File: src/rtl/sdc_controller.sv
// Shutdown-circuit controller: closes the SDC relay on an AS request plus a held,
// re-armed activation button while the debounced chain is closed and the watchdog is alive.
module sdc_controller #(
  parameter int N_CHAN      = 4,
  parameter int DEBOUNCE    = 16,
  parameter int WDT_TIMEOUT = 1000,
  parameter int ACT_HOLD    = 8
) (
  input  logic              clk,
  input  logic              rst_n,
  input  logic              as_close_sdc,
  input  logic              as_driving_mode,
  input  logic              ts_act_btn_cockpit,
  input  logic              ts_act_btn_external,
  input  logic              watchdog_kick,
  input  logic [N_CHAN-1:0] sdc_chain_in,
  input  logic              fault_clear,
  output logic              to_sdc_relay,
  output logic              sdc_is_ready,
  output logic [1:0]        state,
  output logic [N_CHAN-1:0] fault_chan,
  output logic              wdt_expired
);

  // state  | meaning
  // OPEN   | relay open, waiting for request + held, re-armed button
  // CLOSED | relay closed, supervising chain and watchdog
  // FAULT  | tripped, holding until fault_clear with a healthy chain
  typedef enum logic [1:0] {
    ST_OPEN   = 2'd0,
    ST_CLOSED = 2'd1,
    ST_FAULT  = 2'd2
  } state_e;

  localparam int SW   = N_CHAN + 3;
  localparam int DB_W = $clog2(DEBOUNCE + 1);
  localparam int WD_W = $clog2(WDT_TIMEOUT + 1);
  localparam int HD_W = $clog2(ACT_HOLD + 1);

  localparam logic [DB_W-1:0] DB_LAST = DB_W'(DEBOUNCE - 1);
  localparam logic [WD_W-1:0] WD_MAX  = WD_W'(WDT_TIMEOUT);
  localparam logic [HD_W-1:0] HD_MAX  = HD_W'(ACT_HOLD);
  localparam logic [HD_W-1:0] HD_LAST = HD_W'(ACT_HOLD - 1);

  logic [SW-1:0]                sync1_q, sync1_d, sync2_q, sync2_d;
  logic [N_CHAN-1:0][DB_W-1:0]  db_cnt_q, db_cnt_d;
  logic [N_CHAN-1:0]            filt_q, filt_d;
  logic                         kick_prev_q, kick_prev_d;
  logic [WD_W-1:0]              wdt_cnt_q, wdt_cnt_d;
  logic                         wdt_expired_q, wdt_expired_d;
  logic [HD_W-1:0]              hold_cnt_q, hold_cnt_d;
  logic                         rearm_q, rearm_d;
  state_e                       state_q, state_d;
  logic [N_CHAN-1:0]            fault_chan_q, fault_chan_d;
  logic                         relay_q, relay_d;
  logic                         ready_q, ready_d;

  logic [N_CHAN-1:0] chain_s;
  logic              cock_s, ext_s, kick_s, kick_edge;
  logic              chain_ok, chain_ok_d, btn, hold_inc;

  always_comb begin
    sync1_d = {watchdog_kick, ts_act_btn_external, ts_act_btn_cockpit, sdc_chain_in};
    sync2_d = sync1_q;
    chain_s = sync2_q[N_CHAN-1:0];
    cock_s  = sync2_q[N_CHAN];
    ext_s   = sync2_q[N_CHAN+1];
    kick_s  = sync2_q[N_CHAN+2];

    // A channel only moves after DEBOUNCE consecutive disagreeing samples.
    filt_d   = filt_q;
    db_cnt_d = db_cnt_q;
    for (int c = 0; c < N_CHAN; c++) begin
      if (chain_s[c] == filt_q[c]) begin
        db_cnt_d[c] = '0;
      end else if (db_cnt_q[c] == DB_LAST) begin
        filt_d[c]   = chain_s[c];
        db_cnt_d[c] = '0;
      end else begin
        db_cnt_d[c] = db_cnt_q[c] + 1'b1;
      end
    end

    kick_prev_d = kick_s;
    kick_edge   = kick_s ^ kick_prev_q;
    if (kick_edge)              wdt_cnt_d = '0;
    else if (wdt_cnt_q == WD_MAX) wdt_cnt_d = wdt_cnt_q;
    else                        wdt_cnt_d = wdt_cnt_q + 1'b1;

    wdt_expired_d = wdt_expired_q;
    if (wdt_cnt_d == WD_MAX)
      wdt_expired_d = 1'b1;
    else if (fault_clear && (state_q != ST_CLOSED) && (wdt_cnt_q < WD_MAX))
      wdt_expired_d = 1'b0;

    chain_ok = (&filt_q) & ~wdt_expired_q;
    btn      = as_driving_mode ? ext_s : cock_s;
    hold_inc = (state_q == ST_OPEN) & chain_ok & as_close_sdc & btn & rearm_q;

    if (!hold_inc)               hold_cnt_d = '0;
    else if (hold_cnt_q == HD_MAX) hold_cnt_d = hold_cnt_q;
    else                         hold_cnt_d = hold_cnt_q + 1'b1;

    state_d      = state_q;
    fault_chan_d = fault_chan_q;
    case (state_q)
      ST_OPEN: begin
        if (hold_inc && (hold_cnt_q == HD_LAST)) state_d = ST_CLOSED;
      end
      ST_CLOSED: begin
        // Trip wins over a simultaneous commanded open.
        if (!chain_ok) begin
          state_d      = ST_FAULT;
          fault_chan_d = ~filt_q;
        end else if (!as_close_sdc) begin
          state_d = ST_OPEN;
        end
      end
      ST_FAULT: begin
        if (fault_clear && chain_ok) begin
          state_d      = ST_OPEN;
          fault_chan_d = '0;
        end
      end
      default: state_d = ST_OPEN;
    endcase

    if ((state_d == ST_CLOSED) && (state_q != ST_CLOSED)) rearm_d = 1'b0;
    else if (!btn)                                        rearm_d = 1'b1;
    else                                                  rearm_d = rearm_q;

    chain_ok_d = (&filt_d) & ~wdt_expired_d;
    relay_d    = (state_d == ST_CLOSED);
    ready_d    = chain_ok_d & (state_d != ST_FAULT);
  end

  always_ff @(posedge clk) begin
    if (!rst_n) begin
      sync1_q       <= '0;
      sync2_q       <= '0;
      db_cnt_q      <= '0;
      filt_q        <= '0;
      kick_prev_q   <= 1'b0;
      wdt_cnt_q     <= '0;
      wdt_expired_q <= 1'b0;
      hold_cnt_q    <= '0;
      rearm_q       <= 1'b0;
      state_q       <= ST_OPEN;
      fault_chan_q  <= '0;
      relay_q       <= 1'b0;
      ready_q       <= 1'b0;
    end else begin
      sync1_q       <= sync1_d;
      sync2_q       <= sync2_d;
      db_cnt_q      <= db_cnt_d;
      filt_q        <= filt_d;
      kick_prev_q   <= kick_prev_d;
      wdt_cnt_q     <= wdt_cnt_d;
      wdt_expired_q <= wdt_expired_d;
      hold_cnt_q    <= hold_cnt_d;
      rearm_q       <= rearm_d;
      state_q       <= state_d;
      fault_chan_q  <= fault_chan_d;
      relay_q       <= relay_d;
      ready_q       <= ready_d;
    end
  end

  assign to_sdc_relay = relay_q;
  assign sdc_is_ready = ready_q;
  assign state        = state_q;
  assign fault_chan   = fault_chan_q;
  assign wdt_expired  = wdt_expired_q;

endmodule
File: config.mk
export PLATFORM = ihp-sg13g2
export DESIGN_NAME = sdc_controller
export DESIGN_NICKNAME = d
export VERILOG_FILES = /design/src/rtl/sdc_controller.sv
export SDC_FILE = /design/constraint.sdc
export NUM_CORES = 1
export LEC_CHECK = 0
export BUFFER_PORTS_ARGS = -buffer_cell sg13g2_buf_4
export CAP_MARGIN = 15
export CORE_AREA = 22 22 134 137
export CTS_CLUSTER_SIZE = 8
export DETAILED_ROUTE_END_ITERATION = 7
export DIE_AREA = 0 0 156 159
export HOLD_SLACK_MARGIN = 0.03
export MAX_ROUTING_LAYER = Metal4
export PLACE_DENSITY_LB_ADDON = 0.15
export SYNTH_ARGS = -nofsm -noshare
export SYNTH_HDL_FRONTEND = slang
export SYNTH_SLANG_ARGS = --single-unit
File: constraint.sdc
create_clock -name clk -period 1.7 [get_ports clk]
set_input_delay 0.255 -clock clk [delete_from_list [all_inputs] [get_ports clk]]
set_output_delay 0.255 -clock clk [all_outputs]
set_load 0.005 [all_outputs]
; ---- After elaboration in Yosys (flattened, before gate mapping)
; Index checks and enable logic that the tools add are counted.
; W data, S select, Z words.
[word_totals]
reg_bits = 63
input_bits = 12
out_inout_bits = 9
wordCells = 91
[classes]
add_sub_neg = 6
magnitude_cmp = 1
eq_ne = 19
muxes = 21
bitwise_logic = 12
n_reduce_logical = 16
[op_table]
columns = op, count
row1 = $add A5 B1 Y5 const B, 4
row2 = $eq A10 B10 Y1 const B, 2
row3 = $eq A5 B4 Y1 const B, 4
row4 = $mux W10, 2
row5 = $reduce_or A3 Y1, 4
row6 = $mux W1, 11
row7 = $add A10 B1 Y10 const B, 1
row8 = $lt A10 B10 Y1 const B, 1
row9 = $mux W2, 4
row10 = $mux W4, 2
row11 = $pmux W4 S2, 1
row12 = $reduce_and A4 Y1, 2
row13 = $and A1 B1 Y1, 7
row14 = $ne A2 B2 Y1 const B, 3
row15 = $pmux W2 S3, 1
row16 = $logic_and A1 B1 Y1, 5
row17 = $add A4 B1 Y4 const B, 1
row18 = $eq A1 B1 Y1, 4
row19 = $eq A2 B1 Y1 const B, 2
row20 = $eq A4 B3 Y1 const B, 1
row21 = $eq A4 B4 Y1 const B, 1
row22 = $not A4 Y4, 1
row23 = $not A1 Y1, 3
row24 = $reduce_and A3 Y1, 1
row25 = other kinds (7), 7

; ---- Depth between registers and ports, before layout
; Gate-level depths: netlist (run 1).
[depth]
depth_word = 12
ltp_mapped = 5
mapped_depth_nobuf = 5

; ---- Worst setup path after synthesis (run 1)
; OpenSTA, ideal clock, no wires.
[synth_timing]
path_kind = register to register
start = register filt_q[3]
end = register fault_chan_q[0], in the netlist fault_chan[0]
setup_time_ns = 0.117
arrival_time_ns = 0.900
t_required_ns = 1.583
path_slack_ns = 0.683
path_stages_with_launch = 6
path_buffers = 0
period_less_slack_ns = 1.017
cell_sequence = dfrbpq_1 nand4_1 nor4_1 nand2b_2 mux2_1 and2_1
[synth_via]
elab_chain_cells = 5
elab_cells_between_ends = 6
cone_classes = eq/ne: 2 / bitwise: 1 / reduce/logical: 3
[synth_rtl]
columns = element, line_no
row1 = start: declaration, 47  ; logic [N_CHAN-1:0] filt_q, filt_d;
row2 = start signal: assignment, 156  ; filt_q <= filt_d;
row3 = $reduce_and A4 Y1 (*), 96  ; chain_ok = (&filt_q) & ~wdt_expired_q;
row4 = $and A1 B1 Y1 (*), 96
row5 = $logic_and A1 B1 Y1, 120  ; if (fault_clear && chain_ok) begin
row6 = $ne A2 B2 Y1 (no source line), -
row7 = $reduce_and A3 Y1 (no source line) (*), -
row8 = end signal: assignment, 163  ; fault_chan_q <= fault_chan_d;
row9 = end: declaration, 54  ; logic [N_CHAN-1:0] fault_chan_q, fault_chan_d;
; Every way passes the cells marked *; elsewhere a longest branch is shown, timed or not.
; A chain may end at the register's enable or synchronous reset.

; ---- Worst setup path after layout (run 1)
; Same ends and word-level chain as after synthesis.

==> flow_metrics.py, run 1 <==
metrics = {
    "routing": {
        "wl_per_cell_um": 17.9,
        "drt-total-wl_um": 6100,
        "dr.pass1.iters": 4,
        "ant_nets": 0,
        "drt-initial-drc-count": 39,
        "vias": 1630,
        "viasPerCell": 4.79,
        "drc": 0,
    },
    "global_route": {
        "grt_pass1_vias": 1812,
        "grt_pass1_wl_um": 10500,
        "grt_util_all_layers_pct": 5.32,
        "grt_overflow_total": 0,
        "grt_max_degree": 17,
        "antenna_found_initial": 0,
    },
    "run": {
        "maxCapViolations": 0,
    },
    "sta": {
        "post-route-period-util_pct": 67.4,
        "max_clock_freq_mhz": 873,
        "setup-tns-final_ps": 0,
        "maxSlewViolCount": 0,
        "worst_slew_pin_slew_ps": 225,
        "clock_skew_ps": 4.53,
        "hold_viol_final": 0,
        "drv_fanout": 1,
        "setup-violations-final": 0,
        "maxSlewHeadroom_pct": 91.0,
        "rsz0062_at_grt": "false",
        "finalCriticalPeriod_ps": 1150,
    },
    "floorplan": {
        "die_h_um": 159,
        "die-area_um2": 24800,
        "taps": 0,
        "rows": 30,
        "fp.dieW_um": 156,
        "boundaryPins": 21,
        "core_um2": 12700,
        "start_util_pct": 38.2,
    },
    "cts": {
        "hold_buffers": 0,
        "clk_latency_ps": 330,
        "cts_tree": "done",
        "cts_num_sinks": 62,
        "cts_resized": 0,
        "cts_root_buf": "buf_4",
        "clkTransAtPathRegs_ps": 30,
        "cts_buffers": 17,
        "htree_levels": 4,
        "postCtsSetupBuffers": 0,
        "clk_path_buf_depth": 2,
    },
    "synth": {
        "synth-seq-area-share_pct": 62.7,
        "postSynthAreaPerCell_um2": 20.3,
        "yosys_warnings": 1,
        "syn_inst": 239,
        "synth-seq-cells": 62,
        "synth_cell_types": 26,
        "synthesis.area_um2": 4840,
    },
    "final_layout": {
        "num-nets-final": 352,
        "fin_cells": 340,
        "layout_common_cells": "62 x dfrbpq_1, 62 x tiehi, 40 x nor2_1",
        "fillCellCount": 738,
        "syn2layout_area_growth_pct": 23.2,
        "diodes": 0,
        "drive_gt1_share_pct": 11.8,
    },
    "worst_setup_path": {
        "reg2reg_slack_ps": 550,
        "worstPathArrival_ps": 1350,
        "cp-start-kind": "flip-flop",
        "crit_type": "flip-flop to flip-flop",
        "cp_max_fo": 4,
        "cp-end-kind": "flip-flop",
        "worstPathRequired_ps": 1910,
    },
    "power": {
        "max-vdd-ir-drop_uv": 5390,
        "power_density_nw_per_um2": 532,
        "cellLeakagePower_nw": 450,
    },
    "placed_design": {
        "place_congestion": 0.606,
        "dp_hpwl_um": 4700,
        "dpl.cell_count": 321,
        "portBuffers": 20,
    },
    "hold_path": {
        "hold_class": "input pin to flip-flop",
    },
    "outcome": {
        "status": "finished, violations left",
        "violations": "fanout limit",
    },
}
==> power by group <==
part / internal [mW] / switching (mW)
Sequential: 2.00 / 0.0108
Clock: 0.710 / 0.385
Combinational: 0.0272 / 0.0357
Total: 2.74 / 0.432
==> through the flow <==
stage / utilization, % / setup WS [ps] / instance area, um^2 / hold WS [ps] / power (mW)
after detailed placement: 43.8 / 564 / 5560 / 252 / 2.09
final: 47.0 / 554 / 5960 / 78.2 / 3.17
after CTS: 47.0 / 554 / 5960 / 62.6 / 3.20
after global placement: 43.8 / 611 / 5560 / 250 / 2.09
after floorplan: - / 683 / 5280 / 249 / 2.07
after global routing: 47.0 / 390 / 5960 / 44.8 / 3.27
==> layout make-up <==
class                      instances  area, um^2  share of cell area [%]
inverter                           6        32.7                   0.548
timing repair buffer              26         334                    5.60
clock buffer                      17         392                    6.57
clock inverter                     2        10.9                   0.183
sequential                        62        3040                    50.9
tie                               62         450                    7.55
multi-input combinational        165        1710                    28.6
==> state kept, by name (all words and copies together), names as in the netlist, 2 cells and up <==
| name | cells |
|---|---|
| db_cnt_q | 20 |
| wdt_cnt_q | 10 |
| sync1_q | 7 |
| sync2_q | 7 |
| fault_chan | 4 |
| filt_q | 4 |
| hold_cnt_q | 4 |
| state | 2 |
==> worst max-delay path, cell delays in order, from the launching register on <==
cell and delay, ps:
dfrbpq_1 210, nand4_1 240, o21ai_1 210, nand2b_2 130, mux2_1 160, and2_1 80
==> cells by family after synthesis <==
kind of cell / count (synthesis) / synth area share [%]
compound gates: 7 / 1.42
xor+xnor: 29 / 8.70
buf+inv: 11 / 1.87
flops: 62 / 62.7
mux: 9 / 3.41
other cells: 1 / 0.150
simple gates: 120 / 21.7
==> cells in the mapped netlist <==
cell type	count	area, um^2
mux2_1	8	145
nor4_1	4	43.5
mux2_2	1	20.0
nand3_1	10	90.7
nand2_1	16	116
or3_1	1	12.7
buf_1	2	14.5
dfrbpq_1	62	3040
o21ai_1	5	45.4
buf_4	3	43.5
nor2b_1	3	27.2
a221oi_1	1	14.5
tiehi	1	7.26
nor3_1	6	54.4
xnor2_1	12	174
nand4_1	5	54.4
and2_1	24	218
nor2_1	40	290
inv_1	6	32.7
xor2_1	17	247
nand2b_1	2	18.1
and4_1	6	87.1
a21oi_1	1	9.07
nand2b_2	1	14.5
nand2_2	1	10.9
and3_1	1	12.7
==> per-layer routing <==
metal	track usage (%)	wire [um]	up-vias
Metal1	-	-	979
Metal5	-	0	-
Metal4	0	25	0
Metal3	6.16	2630	6
Metal2	9.56	3440	645
==> path summary, 6_finish.rpt <==
check,from,endpoint,cells past startpoint
max reg2reg,filt_q[3]$_SDFF_PN0_,fault_chan[0]$_SDFFE_PN0P_,5
min,sdc_chain_in[3],sync1_q[3]$_SDFF_PN0_,2
min reg2reg,sync1_q[5]$_SDFF_PN0_,sync2_q[5]$_SDFF_PN0_,1
max,filt_q[3]$_SDFF_PN0_,fault_chan[0]$_SDFFE_PN0P_,5
Note: power is estimated with default switching activity, not from simulation.
==> inputs of run 2 (changes only) <==
- clock period: 1.7 -> 1.2 ns (I/O delays scaled with it)
==> run 2 against run 1 <==
The flow still finishes with violations (fanout limit). Sequential power rose by 42%. Critical path depth did not move. Design area rose by 2.7%. Cell count rose by 3.5%. Wire length rose by 1.2%. Total power rose by 42%. Sequential share of layout area fell by 1.3 points. Worst hold slack got worse by 31 ps. Clock power rose by 41%. Via count rose by 4.5%. Clock skew fell by 2.8 ps. Sequential cell count did not move.
==> flow_metrics.py, run 2 (synthesis results as in run 1) <==
metrics = {
    "final_layout": {
        "syn2layout_area_growth_pct": 26.5,
        "layout_common_cells": "62 x dfrbpq_1, 62 x tiehi, 40 x nor2_1",
        "reg_top3": "db_cnt_q x20, wdt_cnt_q x10",
        "largest_reg_flops": 20,
        "drive_gt1_share_pct": 11.4,
        "num-nets-final": 364,
        "top_register": "db_cnt_q",
        "diodes": 0,
    },
    "worst_setup_path": {
        "crit_slowest_cell": "dfrbpq_1",
        "cpPeakStageDelay_ps": 220,
        "cp-start-kind": "flip-flop",
        "crit_type": "flip-flop to flip-flop",
        "cp_max_fo": 4,
        "critical_path.cell_chain": "nand4_1, nor2_1, and4_1, nand2_2, nor3_1",
        "cp-end-kind": "flip-flop",
        "worstPathArrival_ps": 1300,
        "worstPathRequired_ps": 1400,
    },
    "floorplan": {
        "boundaryPins": 21,
        "rows": 30,
        "die-area_um2": 24800,
        "start_util_pct": 38.2,
        "fp.dieW_um": 156,
        "die_h_um": 159,
        "core_um2": 12700,
        "taps": 0,
    },
    "power": {
        "cellLeakagePower_nw": 442,
        "clkPwrFrac_pct": 34.4,
        "max-vdd-ir-drop_uv": 17100,
        "pwr-share-seq_pct": 63.2,
        "comb_power_share_pct": 2.4,
        "power_density_nw_per_um2": 736,
        "report.power.total_mw": 4.51,
        "switching_share_pct": 13.6,
        "intPower_mw": 3.89,
        "p_switching_uw": 612,
    },
    "sta": {
        "rsz0062_at_grt": "false",
        "setup-violations-final": 0,
        "worst_slew_pin_slew_ps": 196,
        "hold_slack_ps": 47.1,
        "hold_viol_final": 0,
        "post-route-period-util_pct": 91.8,
        "drv_fanout": 1,
        "setup-tns-final_ps": 0,
        "maxSlewViolCount": 0,
        "finalCriticalPeriod_ps": 1100,
        "timing.final.ws_setup_ps": 98.1,
        "maxSlewHeadroom_pct": 92.2,
        "clock_skew_ps": 1.77,
        "max_clock_freq_mhz": 908,
    },
    "global_route": {
        "grt_pass1_vias": 1837,
        "grt_util_all_layers_pct": 5.31,
        "grt_max_degree": 17,
        "antenna_found_initial": 0,
        "grt_overflow_total": 0,
        "grt_pass1_wl_um": 10400,
    },
    "routing": {
        "vias": 1703,
        "drt-initial-drc-count": 38,
        "drc": 0,
        "wl_per_cell_um": 17.5,
        "dr.pass1.iters": 4,
        "ant_nets": 0,
        "drt-total-wl_um": 6170,
        "viasPerCell": 4.84,
    },
    "run": {
        "maxCapViolations": 0,
    },
    "cts": {
        "clk_path_buf_depth": 2,
        "cts_root_buf": "buf_4",
        "cts_tree": "done",
        "cts_num_sinks": 62,
        "cts_resized": 0,
        "postCtsSetupBuffers": 0,
        "clk_latency_ps": 330,
        "clkTransAtPathRegs_ps": 30,
        "cts_buffers": 17,
        "htree_levels": 4,
        "hold_buffers": 8,
    },
    "placed_design": {
        "place_congestion": 0.606,
        "pre_cts_ws_ps": 112,
        "dp_hpwl_um": 4650,
        "portBuffers": 20,
    },
    "outcome": {
        "status": "finished, violations left",
        "violations": "fanout limit",
    },
    "hold_path": {
        "hold_class": "input pin to flip-flop",
    },
}
[run 2: area by class of cell]
type / count / area, um^2
repair buffers: 38 / 494
clock buffers: 17 / 392
tie cells: 62 / 450
fillers: 727 / 6560
clock inverters: 2 / 10.9
flip-flops and latches: 62 / 3040
multi-input cells: 165 / 1710
inverters: 6 / 32.7
[run 2: final timing paths]
check,end,cells after the start,slack [ps],from
max reg2reg,hold_cnt_q[0]$_SDFFE_PN0N_,5,100,filt_q[1]$_SDFF_PN0_
min reg2reg,sync2_q[1]$_SDFF_PN0_,1,260,sync1_q[1]$_SDFF_PN0_
min,filt_q[3]$_SDFF_PN0_,3,50,rst_n
max,hold_cnt_q[0]$_SDFFE_PN0N_,5,100,filt_q[1]$_SDFF_PN0_
[run 2: metrics by stage]
step                utilization [%]  cell area (um^2)  instances
detailed placement             44.1              5590        325
CTS                            48.3              6120        352
global route                   48.3              6120        352
floorplan                         -              5280        300
finish                         48.3              6120        352
global placement               44.1              5590        325
[run 2: critical path: cells and delay by family (launching register included)]
kind / cells / cell delay [ps]
DFF: 1 / 220
and+or+nand+nor: 5 / 750
[run 2: routing by layer]
metal	up-vias	wire (um)	GRT usage, %
Metal5	-	0	-
Metal4	0	25	0
Metal3	10	2630	5.99
Metal2	685	3520	9.74
Metal1	1008	-	-
[run 2: power groups by stage]
stage	sequential (mW)	combinational [mW]	clock (mW)
floorplan	2.87	0.0605	0
global placement	2.87	0.0899	0
detailed placement	2.88	0.0905	0
CTS	2.85	0.107	1.60
global route	2.85	0.122	1.69
finish	2.85	0.108	1.55
==> inputs of run 3 (changes only) <==
--- a/config.mk
+++ b/config.mk
@@ -9,4 +9,5 @@
 export CAP_MARGIN = 15
 export CORE_AREA = 22 22 134 137
+export CTS_BUF_LIST = sg13g2_buf_8
 export CTS_CLUSTER_SIZE = 8
 export DETAILED_ROUTE_END_ITERATION = 7
==> constraint.sdc (replaced) <==
create_clock -name clk -period 1.4 [get_ports clk]
set_input_delay 0.21 -clock clk [delete_from_list [all_inputs] [get_ports clk]]
set_output_delay 0.21 -clock clk [all_outputs]
set_load 0.01 [all_outputs]
==> run 3 against run 2 <==
The flow still finishes with violations (fanout limit). Non-clock buffer count down 12. Sequential power down 14%. Clock power down 12%. Clock skew about the same. Sequential share of layout area up 1.2 points. Register-to-register slack better by 160 ps. Sequential cell count unchanged. Fmax down 3.5%. Clock-buffer cell count unchanged. Total power down 14%. Die area unchanged. Critical path type unchanged.
==> flow_metrics.py, run 3 (synthesis results as in run 1) <==
metrics = {
    "global_route": {
        "grtUsagemetal2_pct": 9.92,
        "grt_overflow_total": 0,
        "use_metal4_pct": 0,
        "grt_max_degree": 17,
        "antenna_found_initial": 0,
        "grt_util_all_layers_pct": 5.52,
        "grt.metal3_usage_pct": 6.40,
        "grt_pass1_wl_um": 10700,
        "grt_pass1_vias": 1822,
        "grt_busiest_layer": "Metal2",
    },
    "sta": {
        "finalCriticalPeriod_ps": 1140,
        "clock_skew_ps": 1.84,
        "rsz0062_at_grt": "false",
        "setup-violations-final": 0,
        "drv_fanout": 1,
        "worst_slew_pin_slew_ps": 231,
        "hold_viol_final": 0,
        "maxSlewHeadroom_pct": 90.8,
        "post-route-period-util_pct": 81.6,
        "setup-tns-final_ps": 0,
        "max_clock_freq_mhz": 876,
        "maxSlewViolCount": 0,
    },
    "cts": {
        "cts_tree": "done",
        "htree_levels": 4,
        "clkTransAtPathRegs_ps": 30,
        "clk_path_buf_depth": 2,
        "clk_latency_ps": 220,
        "cts_num_sinks": 62,
        "cts_resized": 0,
        "hold_buffers": 0,
        "cts_buffers": 17,
        "cts_root_buf": "buf_8",
        "postCtsSetupBuffers": 0,
    },
    "worst_setup_path": {
        "cpPeakStageDelay_ps": 240,
        "cp_max_fo": 4,
        "cp-start-kind": "flip-flop",
        "crit_start": "filt_q[0]$_SDFF_PN0_",
        "worstPathArrival_ps": 1250,
        "reg2reg_slack_ps": 260,
        "critical_path.cell_chain": "nand4_1, nor4_1, nand2b_2, mux2_1, and2_1",
        "crit_type": "flip-flop to flip-flop",
        "timing.rr.start": "filt_q[0]$_SDFF_PN0_",
        "cp-end-kind": "flip-flop",
        "crit_slowest_cell": "nand4_1",
        "worstPathRequired_ps": 1510,
    },
    "routing": {
        "vias": 1701,
        "dr.pass1.iters": 3,
        "ant_nets": 0,
        "viasPerCell": 5.00,
        "drt-total-wl_um": 6310,
        "drt-initial-drc-count": 81,
        "drc": 0,
        "wl_per_cell_um": 18.6,
    },
    "final_layout": {
        "drive_gt1_share_pct": 12.1,
        "syn2layout_area_growth_pct": 23.4,
        "reg_top3": "db_cnt_q x20, wdt_cnt_q x10",
        "layout_common_cells": "62 x dfrbpq_1, 62 x tiehi, 40 x nor2_1",
        "top_register": "db_cnt_q",
        "largest_reg_flops": 20,
        "num-nets-final": 352,
        "fin_cells": 340,
        "diodes": 0,
    },
    "floorplan": {
        "taps": 0,
        "rows": 30,
        "boundaryPins": 21,
        "die-area_um2": 24800,
        "core_um2": 12700,
        "die_h_um": 159,
        "fp.dieW_um": 156,
        "start_util_pct": 38.2,
    },
    "outcome": {
        "status": "finished, violations left",
        "violations": "fanout limit",
    },
    "placed_design": {
        "dpl.cell_count": 321,
        "portBuffers": 20,
        "dp_hpwl_um": 4700,
        "place_congestion": 0.604,
    },
    "power": {
        "report.power.total_mw": 3.89,
        "max-vdd-ir-drop_uv": 7630,
        "power_density_nw_per_um2": 651,
        "cellLeakagePower_nw": 450,
    },
    "hold_path": {
        "hold_class": "input pin to flip-flop",
        "hp-start": "sdc_chain_in[2]",
    },
    "run": {
        "maxCapViolations": 0,
    },
}
-- run 3: cell count changes in the layout (fill, tap and decap cells not counted) --
cell,delta
buf_4,-1
dlygate4sd3_1,-8
buf_2,+1
buf_8,+1
buf_1,-5
-- run 3: layout make-up --
class | instances | area [um^2]
fill | 734 | 6710
sequential | 62 | 3040
multi-input combinational | 165 | 1710
tie | 62 | 450
clock buffer | 17 | 401
timing repair buffer | 26 | 336
inverter | 6 | 32.7
clock inverter | 2 | 10.9
-- run 3: power by group --
group / internal, mW / switching (mW) / total (mW)
logic: 0.0333 / 0.0447 / 0.0781
clock network: 0.884 / 0.480 / 1.36
registers: 2.43 / 0.0129 / 2.44
total: 3.35 / 0.538 / 3.89
-- run 3: final timing paths --
kind                           endpoint  cells after the start
max          fault_chan[0]$_SDFFE_PN0P_                      5
min               sync1_q[2]$_SDFF_PN0_                      2
max reg2reg  fault_chan[0]$_SDFFE_PN0P_                      5
min reg2reg       sync2_q[6]$_SDFF_PN0_                      1
-- run 3: critical path, delay by kind of cell, from the launching register on --
| family | cells | cell delay, ps |
|---|---|---|
| simple gates | 4 | 630 |
| flops | 1 | 220 |
| mux | 1 | 170 |
-- run 3: routing by layer --
| metal | wire, um | share of wire, % |
|---|---|---|
| Metal5 | 0 | 0 |
| Metal3 | 2760 | 44 |
| Metal2 | 3550 | 56 |
| Metal4 | 7 | 0.11 |
-- run 3: stage by stage --
| stage | instance area, um^2 | setup slack, ps | hold slack (ps) | util [%] |
|---|---|---|---|---|
| 6_report | 5970 | 258 | 139 | 47.1 |
| 5_1_grt | 5970 | 113 | 118 | 47.1 |
| 4_1_cts | 5970 | 213 | 126 | 47.1 |
| 3_5_place_dp | 5560 | 227 | 252 | 43.8 |
| 3_3_place_gp | 5560 | 258 | 250 | 43.8 |
| 2_1_floorplan | 5280 | 383 | 249 | - |
